### config.mk
export PLATFORM = asap7
export DESIGN_NAME = booth_cska_mul_add
export DESIGN_NICKNAME = d
export VERILOG_FILES = /design/src/rtl/booth_cska_mul_add.sv
export SDC_FILE = /design/constraint.sdc
export NUM_CORES = 1
export LEC_CHECK = 0
export BUFFER_PORTS_ARGS = -buffer_cell BUFx2_ASAP7_75t_R
export CAP_MARGIN = 10
export CORE_AREA = 1 1 16.6 16.8
export CORNER = WC
export DETAILED_ROUTE_END_ITERATION = 8
export DIE_AREA = 0 0 17.6 17.8
export GPL_TIMING_DRIVEN = 0
export MAX_ROUTING_LAYER = M5
export PLACE_DENSITY = 0.82
export SLEW_MARGIN = 15
export SYNTH_ARGS = -nofsm -noshare
export SYNTH_HDL_FRONTEND = slang
export SYNTH_SLANG_ARGS = --single-unit
### constraint.sdc
# times in ps, capacitances in fF
create_clock -name clk -period 9230 [get_ports clk]
set_input_delay 461.5 -clock clk [delete_from_list [all_inputs] [get_ports clk]]
set_output_delay 461.5 -clock clk [all_outputs]
set_load 5 [all_outputs]
### src/rtl/booth_cska_mul_add.sv
// booth_cska_mul_add: registered signed multiply-add (C + A*B + cin) built from a
// radix-8 Booth multiplier and carry-skip adders; one FIR tap.

module booth_cska_mul_add_cska #(
    parameter int W = 32,
    parameter int B = 4
) (
    input  logic [W-1:0] a,
    input  logic [W-1:0] b,
    input  logic         cin,
    output logic [W-1:0] s,
    output logic         cout
);
    if (W % B != 0) begin : g_bad_block
        $error("CSKA width must be a multiple of the block size");
    end
    logic c, r, p;
    always_comb begin
        c = cin;
        r = 1'b0;
        p = 1'b0;
        s = '0;
        for (int k = 0; k < W / B; k++) begin
            p = &(a[k*B +: B] ^ b[k*B +: B]);
            r = c;
            for (int j = 0; j < B; j++) begin
                s[k*B+j] = a[k*B+j] ^ b[k*B+j] ^ r;
                r = (a[k*B+j] & b[k*B+j]) | ((a[k*B+j] ^ b[k*B+j]) & r);
            end
            c = p ? c : r;
        end
        cout = c;
    end
endmodule

module booth_cska_mul_add #(
    parameter int N          = 16,
    parameter int BLOCK_SIZE = 4
) (
    input  logic           clk,
    input  logic           rst,
    input  logic           in_valid,
    input  logic [N-1:0]   multiplicand,
    input  logic [N-1:0]   multiplier,
    input  logic [2*N-1:0] addend,
    input  logic           cin,
    output logic           out_valid,
    output logic [2*N-1:0] product,
    output logic [2*N-1:0] sum,
    output logic           cout
);
    localparam int W  = 2 * N;
    localparam int NG = (N + 3) / 3;
    localparam int EW = 3 * NG + 1;

    if (W % BLOCK_SIZE != 0) begin : g_bad_block
        $error("2N must be a multiple of BLOCK_SIZE");
    end

    logic [W-1:0]  ax, a2, a3, a4, inj, prod_c, sum_c;
    logic [EW-1:0] ext;
    logic [NG-1:0] negv;
    logic          cout_c;

    assign ax  = {{N{multiplicand[N-1]}}, multiplicand};
    assign a2  = ax << 1;
    assign a4  = ax << 2;
    assign ext = {{(EW-N-1){multiplier[N-1]}}, multiplier, 1'b0};

    booth_cska_mul_add_cska #(.W(W), .B(BLOCK_SIZE)) u_a3 (
        .a(ax), .b(a2), .cin(1'b0), .s(a3), .cout()
    );

    // Negative digits use ~sel; their +1 lands at bit 3i, gathered into one word.
    always_comb begin
        inj = '0;
        for (int i = 0; i < NG; i++) inj[3*i] = negv[i];
    end

    for (genvar i = 0; i < NG; i++) begin : g_pp
        logic [3:0]   g;
        logic [2:0]   v, mag;
        logic [W-1:0] sel, pp, prev, acc;
        assign g       = ext[3*i +: 4];
        assign v       = {g[2], 1'b0} + {2'b0, g[1]} + {2'b0, g[0]};
        assign mag     = g[3] ? 3'd4 - v : v;
        assign negv[i] = g[3] & ~&g[2:0];
        assign sel     = mag == 3'd1 ? ax : mag == 3'd2 ? a2 : mag == 3'd3 ? a3 :
                         mag == 3'd4 ? a4 : '0;
        assign pp      = (negv[i] ? ~sel : sel) << (3 * i);
        if (i == 0) begin : g_first
            assign prev = inj;
        end else begin : g_next
            assign prev = g_pp[i-1].acc;
        end
        booth_cska_mul_add_cska #(.W(W), .B(BLOCK_SIZE)) u_add (
            .a(prev), .b(pp), .cin(1'b0), .s(acc), .cout()
        );
    end

    assign prod_c = g_pp[NG-1].acc;

    booth_cska_mul_add_cska #(.W(W), .B(BLOCK_SIZE)) u_sum (
        .a(addend), .b(prod_c), .cin(cin), .s(sum_c), .cout(cout_c)
    );

    always_ff @(posedge clk or posedge rst) begin
        if (rst) begin
            out_valid <= 1'b0;
            product   <= '0;
            sum       <= '0;
            cout      <= 1'b0;
        end else begin
            out_valid <= in_valid;
            if (in_valid) begin
                product <= prod_c;
                sum     <= sum_c;
                cout    <= cout_c;
            end
        end
    end
endmodule

==> implementation parameters, run 1 <==
Parameter                              Value

Hold path
  Startpoint of the worst hold path    product[12]
  Worst Hold Path EP    product[12]
  Worst Hold Class    reg -> reg
  Number of cells on the worst hold path    2

Drt
  Count of TritonRoute iterations in the first routing pass    5
  M3 wire length    1710 µm
  M2 wire length    1020 µm
  M4 layer wire length in the routed design    514 µm
  Sum of routed wire length over all layers    3360 µm
  Detailed-route wire length per cell    2.24 µm
  Final routed DRC violation total    0
  Post-route antenna net violation count    0
  Starting DRC count in detailed routing    381
  Vias after detailed routing    11,300
  DR vias/cell    7.54

Synthesis
  Cell types occupying the most area after synthesis    FAx1_ASAP7_75t_R 19%, DFFASRHQNx1_ASAP7_75t_R 18%, XNOR2x2_ASAP7_75t_R 8.9%, INVx1_ASAP7_75t_R 7.7%, OA21x2_ASAP7_75t_R 6.2%
  Cell Area, Synth    143 µm²
  Share of synthesized flip-flops with an asynchronous set or reset    1.00
  Predominant post-synthesis flop cell    DFFASRHQNx1_ASAP7_75t_R
  Yosys top cell area share    0.186
  Number of warnings printed during yosys synthesis    1
  Most area-hungry cell type in the Yosys netlist    FAx1_ASAP7_75t_R
  Synth Register Bits    66
  Synth unique cells    40
  Post-synthesis average cell area    0.122 µm²
  Register area share after synthesis    0.175
  Gate count after technology mapping    1,173

Timing
  Smallest setup slack after layout    5474 ps
  Setup violation total in the final timing report    0
  Worst hold margin    99.4 ps
  Final TNS setup    0 ps
  Final critical-path required period    3756 ps
  Worst clock skew    0 ps
  Crit share post-route    0.407
  Unrepaired setup endpoints after global routing    no
  Transition time at the pin with the least slew margin    208 ps
  FMAX    266 MHz
  Tightest slew margin relative to the limit    0.349
  Final Max Tran Viols    0
  Number of failing hold endpoints at the final stage    0

GRT
  Number of global-route vias before repair    10,400
  Global routing usage summed across all routing layers    0.171
  Wire length of the first global-routing pass    5310 µm
  Global route total overflow    0
  Maximum number of pins on one net before global-route repair    27

Critical path
  Data required time of the worst path    9299 ps
  Critical path endpoint category    flop
  Most frequent cell on the critical path    FAx1_ASAP7_75t_R
  Worst path bufs/invs    31
  Longest individual stage delay on the worst path    167 ps
  Largest delay share family, worst path    adder cells
  Largest driver fanout on the critical path    10
  Worst Path Class, Setup    in -> reg
  R2r startpoint    sum[15]
  Category of the worst setup path launch point    input pin
  Worst-path cell with the longest stage delay    FAx1_ASAP7_75t_R
  Internal reg-to-reg setup slack    9036 ps
  WP data arrival    3824 ps
  Destination of the worst register-to-register timing path    sum[15]
  Cell depth of the worst flop-to-flop path    2

Die
  I/O pin cnt    134
  Die footprint    313 µm²
  Horiz. Die Dim    17.6 µm
  Die Y    17.8 µm
  Core footprint    244 µm²
  Std-Cell Rows    58
  Starting utilization of the core area    0.587

Final layout
  Post-Route Utilization    0.662
  Synthesis-to-layout area growth    12.8%
  Antenna Cells    0
  Commonest cells after routing, fill and taps aside    250 x INVx1_ASAP7_75t_R, 214 x BUFx2_ASAP7_75t_R, 130 x FAx1_ASAP7_75t_R
  Most common cell after layout, fill and taps aside    INVx1_ASAP7_75t_R
  Fill cell instance count of the final layout    1,277
  Fraction of layout instances using a drive strength above 1    0.381
  Final Net Count    1,578

Clocking
  Number of instances resized during post-cts repair    0
  Source-to-sink clock delay at the later pin of the worst-skew pair    97 ps
  Number of buffers inserted for hold repair after clock tree synthesis    0
  Clock transition at the register clock pins on the worst setup and hold paths after CTS    36 ps
  CTS buffer count    9
  H-Tree Depth    3
  Number of clock sinks    66
  TritonCTS clock tree    done
  Post-CTS setup repair buffer count    0
  Clock Tree Root    BUFx4_ASAP7_75t_R
  CTS Buffer Depth    2

Run status
  Status    finished, final reports clean

Placed design
  Half-perimeter wire length after detailed placement    2830 µm
  Routability cong.    0.717
  Port Buffers    129
  Worst setup slack before clock tree synthesis    5371 ps

Job
  Maximum Capacitance Violations    0
[worst min-delay path, cell delays in order (launching register included)]
cell	delay, ps
DFFASRHQNx1_ASAP7_75t_R	88
NAND2x1_ASAP7_75t_R	15
OA21x2_ASAP7_75t_R	25
[worst max-delay path by stage]
stage,to,slack [ps],startpoint,cells past startpoint
5_1_grt,cout,5348,multiplicand[0],77
3_5_place_dp,cout,5371,multiplicand[0],75
4_1_cts,cout,5466,multiplicand[0],75
2_1_floorplan,cout,5698,multiplicand[0],73
3_3_place_gp,cout,5412,multiplicand[0],75
6_report,cout,5474,multiplicand[0],77
[area by class of cell]
type | count | area [µm²] | share of cell area
clock inverter | 7 | 1.17 | 0.00724
tap | 116 | 3.38 | 0.0210
buffer | 89 | 6.66 | 0.0413
tie | 66 | 2.89 | 0.0179
clock buffer | 9 | 0.919 | 0.00570
timing repair buffer | 131 | 9.99 | 0.0620
sequential | 66 | 25.0 | 0.155
multi-input combinational | 765 | 100 | 0.621
inverter | 252 | 11.1 | 0.0687
[kinds of logic (layout without fill, tap and decap cells)]
group                      count (synthesis)  in the layout  share of synthesized area
other                                      1             66                   0.000306
adders and majority gates                131            131                      0.187
AOI/OAI and AO/OA                        316            316                      0.263
buffers and inverters                    341            488                      0.124
DFF                                       66             66                      0.175
and+or+nand+nor                          213            213                      0.133
xor gates and xnor gates                 105            105                      0.118
[cells in the mapped netlist (23+ instances only)]
library cell,number
BUFx2_ASAP7_75t_R,85
AND3x1_ASAP7_75t_R,23
AO21x1_ASAP7_75t_R,76
XOR2x2_ASAP7_75t_R,24
AND2x2_ASAP7_75t_R,29
NAND2x1_ASAP7_75t_R,96
OA21x2_ASAP7_75t_R,87
XNOR2x2_ASAP7_75t_R,79
AO22x1_ASAP7_75t_R,35
FAx1_ASAP7_75t_R,130
AO221x1_ASAP7_75t_R,25
DFFASRHQNx1_ASAP7_75t_R,66
AO222x2_ASAP7_75t_R,37
INVx1_ASAP7_75t_R,251
[layer usage]
| metal | part of all wire | global-route usage |
|---|---|---|
| M2 | 0.30 | 0.303 |
| M3 | 0.51 | 0.273 |
| M4 | 0.15 | 0.0339 |
| M5 | 0.033 | 0.0294 |
| M6 | 0 | - |
| M7 | 0 | - |
[flip-flops by register name, summed over array words and instances (netlist names)]
| name | count |
|---|---|
| out_valid | 1 |
| sum | 32 |
| cout | 1 |
| product | 32 |
[stage by stage]
stage                     instance area (µm²)  instances
after floorplan                           146       1238
after global placement                    158       1483
after detailed placement                  159       1485
after CTS                                 161       1501
after global routing                      161       1501
final                                     161       1501
Power of run 1 is left out: the tool's default activity adds up to more than one toggle a clock period on the data nets, which glitch-free logic cannot reach.
==> run 2: changes to the inputs <==
- ABC_AREA: unset -> 1
- CORE_AREA: 1 1 16.6 16.8 -> 1 1 17.3 17.5
- DIE_AREA: 0 0 17.6 17.8 -> 0 0 18.3 18.5
- PLACE_DENSITY: 0.82 -> 0.8
- clock period: 9230 -> 3210 ps (I/O delays scaled with it)
==> implementation parameters, run 2 <==
Parameter                              Value

Drt
  Sum of routed wire length over all layers    3210 µm (-4.3%)
  DR vias/cell    6.89 (-8.6%)
  Final routed DRC violation total    0 (unchanged)
  Detailed-route wire length per cell    2.01 µm (-9.9%)
  Post-route antenna net violation count    0 (unchanged)
  Vias after detailed routing    11,000 (-2.9%)
  Count of TritonRoute iterations in the first routing pass    7 (+2)
  Starting DRC count in detailed routing    364 (-4.5%)

Synthesis
  Number of warnings printed during yosys synthesis    1 (unchanged)
  Compound-gate portion of the synthesized area    0.208 (-0.0548)
  Gate count after technology mapping    1,217 (+3.8%)
  Dominant combinational cell family by area after synthesis    compound AO/OA/AOI/OAI gates
  Cell types with the highest counts after synthesis    283 x INVx1_ASAP7_75t_R, 132 x NOR2x1_ASAP7_75t_R, 130 x FAx1_ASAP7_75t_R
  Cell Area, Synth    143 µm² (+0.27%)
  Cell types occupying the most area after synthesis    FAx1_ASAP7_75t_R 19%, DFFASRHQNx1_ASAP7_75t_R 17%, XOR2x2_ASAP7_75t_R 11%, INVx1_ASAP7_75t_R 8.6%, NOR2x1_ASAP7_75t_R 8.1%
  Share of synthesized flip-flops with an asynchronous set or reset    1.00 (unchanged)
  Post-synthesis average cell area    0.118 µm² (-3.4%)
  Post-synthesis adder-cell area fraction    0.185 (-0.00141)
  Area share of xor/xnor cells in the synthesized design    0.117 (-0.00143)
  Register area share after synthesis    0.175 (-0.000463)
  Yosys top cell area share    0.185 (-0.000492)
  Synth unique cells    38 (-5.0%)
  Synth Register Bits    66 (unchanged)
  Most frequent cell after synthesis    INVx1_ASAP7_75t_R
  Area fraction in and, or, nand and nor cells after synthesis    0.191 (+0.0575)
  Predominant post-synthesis flop cell    DFFASRHQNx1_ASAP7_75t_R
  Most area-hungry cell type in the Yosys netlist    FAx1_ASAP7_75t_R

Clocking
  CTS Buffer Depth    2 (unchanged)
  TritonCTS clock tree    done
  Number of clock sinks    66 (unchanged)
  H-Tree Depth    3 (unchanged)
  Clock transition at the register clock pins on the worst setup and hold paths after CTS    32 ps (-3 ps)
  CTS buffer count    9 (unchanged)
  Number of buffers inserted for hold repair after clock tree synthesis    0 (unchanged)
  Clock Tree Root    BUFx4_ASAP7_75t_R
  Source-to-sink clock delay at the later pin of the worst-skew pair    91 ps (-6 ps)

Final layout
  Largest registers    product: 32 flops, sum: 32 flops
  Final Net Count    1,667 (+5.6%)
  Post-Route Utilization    0.630 (-0.0319)
  Combined area of the multi-input logic cells    100 µm² (+0.23%)
  Most common cell after layout, fill and taps aside    INVx1_ASAP7_75t_R
  Commonest cells after routing, fill and taps aside    279 x INVx1_ASAP7_75t_R, 216 x BUFx2_ASAP7_75t_R, 132 x NOR2x1_ASAP7_75t_R
  Antenna Cells    0 (unchanged)
  Register cell area after layout    25.0 µm² (unchanged)
  Synthesis-to-layout area growth    15.8%
  Fill cell instance count of the final layout    1,385 (+8.5%)
  Fraction of layout instances using a drive strength above 1    0.311 (-0.0691)

GRT
  Global routing usage summed across all routing layers    0.150 (-0.0204)
  Global route total overflow    0 (unchanged)
  Wire length of the first global-routing pass    5150 µm (-3.0%)
  Maximum number of pins on one net before global-route repair    25 (-7.4%)
  Number of global-route vias before repair    10,200 (-1.4%)

Timing
  Transition time at the pin with the least slew margin    196 ps (-12.7 ps)
  Worst clock skew    0 ps (unchanged)
  Final critical-path required period    3145 ps
  FMAX    318 MHz
  Number of failing hold endpoints at the final stage    0 (unchanged)
  Worst hold margin    77.5 ps (-21.9 ps)
  Tightest slew margin relative to the limit    0.389 (+0.0395)
  Final Max Tran Viols    0 (unchanged)
  Setup violation total in the final timing report    0 (unchanged)
  Crit share post-route    0.980
  Unrepaired setup endpoints after global routing    yes
  Smallest setup slack after layout    64.7 ps (-5410 ps)

Die
  Starting utilization of the core area    0.544 (-0.0426)
  Die Y    18.5 µm (+3.9%)
  I/O pin cnt    134 (unchanged)
  Horiz. Die Dim    18.3 µm (+4.0%)
  Die footprint    339 µm² (+8.1%)
  Std-Cell Rows    60 (+3.4%)
  Core footprint    263 µm² (+8.1%)

Hold path
  Worst Hold Path EP    out_valid
  Startpoint of the worst hold path    in_valid
  Worst Hold Class    in -> reg
  Number of cells on the worst hold path    1 (-1)

Critical path
  Category of the worst setup path launch point    input pin
  Critical path endpoint category    flop
  R2r startpoint    product[2]
  Longest individual stage delay on the worst path    133 ps (-34 ps)
  Most frequent cell on the critical path    FAx1_ASAP7_75t_R
  Data required time of the worst path    3267 ps (-6031 ps)
  Cell depth of the worst flop-to-flop path    3 (+1)
  Worst-path cell with the longest stage delay    FAx1_ASAP7_75t_R
  Destination of the worst register-to-register timing path    product[2]
  WP data arrival    3202 ps (-622 ps)
  Internal reg-to-reg setup slack    3024 ps (-6012 ps)
  Largest driver fanout on the critical path    5 (-5)
  Worst Path Class, Setup    in -> reg

Placed design
  Port Buffers    129 (unchanged)
  Worst setup slack before clock tree synthesis    -203 ps (-5574 ps)
  Half-perimeter wire length after detailed placement    2770 µm (-2.1%)
  Routability cong.    0.672 (-6.3%)

Run status
  Status    finished, final reports clean

Job
  Maximum Capacitance Violations    0 (unchanged)
==> run 2: cell types whose count changed after synthesis, sizes merged, moves of 52 or more <==
cell	before	now
AO21	76	128
NAND2	96	42
NOR2	22	136
OA21	87	8
XNOR2	81	7
XOR2	24	97
==> run 2: critical path, delay by kind of cell <==
kind            cells  cell delay (ps)
compound gates      4              160
simple gates        5              191
fa+ha+maj          32             1778
xor+xnor            1               42
buf+inv            29              863
==> run 2: cell families after synthesis <==
family                   Yosys count
AND/OR/NAND/NOR                  300
adder cells (fa/ha/maj)          130
buffers and inverters            354
flip-flops                        66
AO/OA/AOI/OAI                    262
XOR/XNOR                         104
other                              1
==> run 2: final cells by class <==
type                       count  share of cell area
tap                          120              0.0211
timing repair buffer         176              0.0826
multi-input combinational    796               0.605
buffer                        65              0.0341
clock inverter                 4             0.00229
inverter                     289              0.0777
clock buffer                  12             0.00905
tie                           66              0.0174
sequential                    66               0.151
==> run 2: what timing repair did <==
| item | 4_1_cts | 5_1_grt |
|---|---|---|
| setup buffers | 17 | 28 |
| setup endpoints to repair | 3 | 4 |
| pin swaps | 17 | 55 |
| resized for setup | 1 | 32 |
==> run 2: worst max path at each step <==
stage	slack (ps)	from	to	cells past startpoint
floorplan	129	multiplicand[0]	cout	66
global placement	-180	multiplicand[0]	cout	70
detailed placement	-203	multiplicand[0]	cout	72
CTS	2	multiplicand[3]	cout	72
global route	-88	multiplicand[2]	cout	73
finish	65	multiplicand[3]	cout	71
==> run 2: routing by layer <==
layer	vias up	global-route usage	part of all wire	routed length (µm)
M1	3932	-	-	-
M2	5965	0.282	0.32	1030
M3	991	0.239	0.50	1610
M4	100	0.0171	0.15	469
M5	0	0.0225	0.031	101
M6	0	-	0	0
M7	-	-	0	0
==> run 2: metrics by stage <==
stage          area, µm²  setup TNS [ps]  instances
2_1_floorplan        146               0       1282
3_3_place_gp         159            -503       1531
3_5_place_dp         160            -651       1533
4_1_cts              163               0       1566
5_1_grt              166            -204       1594
6_report             166               0       1594
Power of run 2 is left out for the same reason.
==> run 3: changes to the inputs <==
- CELL_PAD_IN_SITES_DETAIL_PLACEMENT: unset -> 0
- CELL_PAD_IN_SITES_GLOBAL_PLACEMENT: unset -> 1
- CORE_AREA: 1 1 17.3 17.5 -> 1 1 19.4 19.6
- DIE_AREA: 0 0 18.3 18.5 -> 0 0 20.4 20.6
- PLACE_DENSITY: 0.8 -> unset
- PLACE_DENSITY_LB_ADDON: unset -> 0.1
==> implementation parameters, run 3 (synthesized netlist as in run 2, its figures left out) <==
Parameter                              Value

Run status
  Status    finished, final reports clean

Drt
  M2 wire length    1440 µm (+39%)
  DR vias/cell    6.65 (-3.5%)
  Count of TritonRoute iterations in the first routing pass    4 (-3)
  Final routed DRC violation total    0 (unchanged)
  M4 layer wire length in the routed design    294 µm (-37%)
  M3 wire length    1650 µm (+2.7%)
  Sum of routed wire length over all layers    3470 µm (+8.1%)
  Starting DRC count in detailed routing    280 (-23%)
  Detailed-route wire length per cell    2.16 µm (+7.1%)
  Vias after detailed routing    10,700 (-2.7%)
  Post-route antenna net violation count    0 (unchanged)

Final layout
  Final Net Count    1,665 (-0.12%)
  Fraction of layout instances using a drive strength above 1    0.310 (-0.00161)
  Largest registers    product: 32 flops, sum: 32 flops
  Post-Route Utilization    0.493 (-0.137)
  Most common cell after layout, fill and taps aside    INVx1_ASAP7_75t_R
  Combined area of the multi-input logic cells    100 µm² (about the same)
  Commonest cells after routing, fill and taps aside    280 x INVx1_ASAP7_75t_R, 214 x BUFx2_ASAP7_75t_R, 132 x NOR2x1_ASAP7_75t_R
  Count of non-filler cells in the finished layout    1,608 (+0.88%)
  Fill cell instance count of the final layout    2,007 (+45%)
  Synthesis-to-layout area growth    16.0%
  Finished Cell Area    166 µm² (+0.19%)
  Register cell area after layout    25.0 µm² (unchanged)
  Antenna Cells    0 (unchanged)

Timing
  Crit share post-route    0.962 (-0.0175)
  FMAX    324 MHz (+1.8%)
  Tightest slew margin relative to the limit    0.429 (+0.0405)
  Transition time at the pin with the least slew margin    183 ps (-13.0 ps)
  Setup violation total in the final timing report    0 (unchanged)
  Worst clock skew    0 ps (unchanged)
  Final TNS setup    0 ps (unchanged)
  Number of failing hold endpoints at the final stage    0 (unchanged)
  Unrepaired setup endpoints after global routing    yes
  Final Max Tran Viols    0 (unchanged)
  Final critical-path required period    3089 ps (-56.3 ps)

Hold path
  Number of cells on the worst hold path    1 (unchanged)
  Startpoint of the worst hold path    in_valid
  Worst Hold Class    in -> reg
  Worst Hold Path EP    out_valid

Clocking
  H-Tree Depth    3 (unchanged)
  CTS buffer count    9 (unchanged)
  CTS Buffer Depth    2 (unchanged)
  Number of clock sinks    66 (unchanged)
  Clock transition at the register clock pins on the worst setup and hold paths after CTS    33 ps (about the same)
  Number of buffers inserted for hold repair after clock tree synthesis    0 (unchanged)
  TritonCTS clock tree    done
  Clock Tree Root    BUFx4_ASAP7_75t_R
  Source-to-sink clock delay at the later pin of the worst-skew pair    95 ps (+4 ps)

Critical path
  Destination of the worst register-to-register timing path    product[2]
  Internal reg-to-reg setup slack    3024 ps (about the same)
  WP data arrival    3151 ps (-52 ps)
  Worst-path cell with the longest stage delay    FAx1_ASAP7_75t_R
  Category of the worst setup path launch point    input pin
  Largest driver fanout on the critical path    8 (+3)
  Most frequent cell on the critical path    FAx1_ASAP7_75t_R
  Worst Path Class, Setup    in -> reg
  R2r startpoint    product[2]
  Cell depth of the worst flop-to-flop path    3 (unchanged)
  Longest individual stage delay on the worst path    128 ps (-5 ps)
  Data required time of the worst path    3272 ps (+5 ps)
  Critical path endpoint category    flop

Die
  I/O pin cnt    134 (unchanged)
  Core footprint    337 µm² (+28%)
  Std-Cell Rows    68 (+13%)
  Die footprint    420 µm² (+24%)
  Horiz. Die Dim    20.4 µm (+11%)
  Starting utilization of the core area    0.425 (-0.119)
  Die Y    20.6 µm (+11%)

GRT
  Global route total overflow    0 (unchanged)
  Wire length of the first global-routing pass    5390 µm (+4.6%)
  Most Used Layer, Global Route    M2
  M4 track demand over resource    0.0185 (+0.00137)
  M2 layer usage reported by global route    0.262 (-0.0203)
  Global routing usage summed across all routing layers    0.132 (-0.0180)
  Maximum number of pins on one net before global-route repair    26 (+4.0%)
  GR Util M3    0.196 (-0.0429)
  Number of global-route vias before repair    9,963 (-2.5%)

Placed design
  Routability cong.    0.682 (+1.5%)
  Placement-stage cell area    160 µm² (+0.36%)
  Placed Cells incl. Taps    1,549 (+1.0%)
  Half-perimeter wire length after detailed placement    3000 µm (+8.2%)
  Port Buffers    129 (unchanged)

Job
  Maximum Capacitance Violations    0 (unchanged)
run 3: worst max path at each step:
stage | startpoint | to | cells after the start
5_1_grt | multiplicand[0] | cout | 75
4_1_cts | multiplier[2] | cout | 71
2_1_floorplan | multiplicand[0] | cout | 66
3_5_place_dp | multiplicand[0] | cout | 68
3_3_place_gp | multiplicand[0] | cout | 68
6_report | multiplicand[0] | cout | 75
run 3: worst max-delay path, delay by kind of cell:
family	cells	cell delay, ps
AO/OA/AOI/OAI	5	186
XOR/XNOR	2	89
adder cells (fa/ha/maj)	33	1696
buffers and inverters	33	950
AND/OR/NAND/NOR	2	57
run 3: cell type report:
cell class | instances | area share
multi-input combinational | 796 | 0.604
sequential | 66 | 0.151
timing repair buffer | 174 | 0.0814
inverter | 289 | 0.0774
buffer | 65 | 0.0340
tap | 136 | 0.0239
tie | 66 | 0.0174
clock buffer | 12 | 0.00904
clock inverter | 4 | 0.00228
run 3: per-stage QoR:
stage / setup slack (ps) / hold WS [ps]
finish: 121 / 73.9
global route: -38.5 / 67.2
CTS: 3.09 / 69.6
detailed placement: -286 / 85.0
global placement: -263 / 84.7
floorplan: 129 / 78.1
run 3: timing repair:
item / 4_1_cts / 5_1_grt
pin swaps: 40 / 31
resized for setup: 12 / 17
setup endpoints to repair: 5 / 5
gates cloned: 0 / 0
setup buffers: 25 / 18
endpoints found under the hold margin: 0 / 0
run 3: per-layer routing:
layer  up-vias  part of all wire
M7           -                 0
M5           0             0.026
M6           0                 0
M3         585              0.47
M4          88             0.085
M2        6094              0.41
M1        3928                 -
Power of run 3 is left out for the same reason.
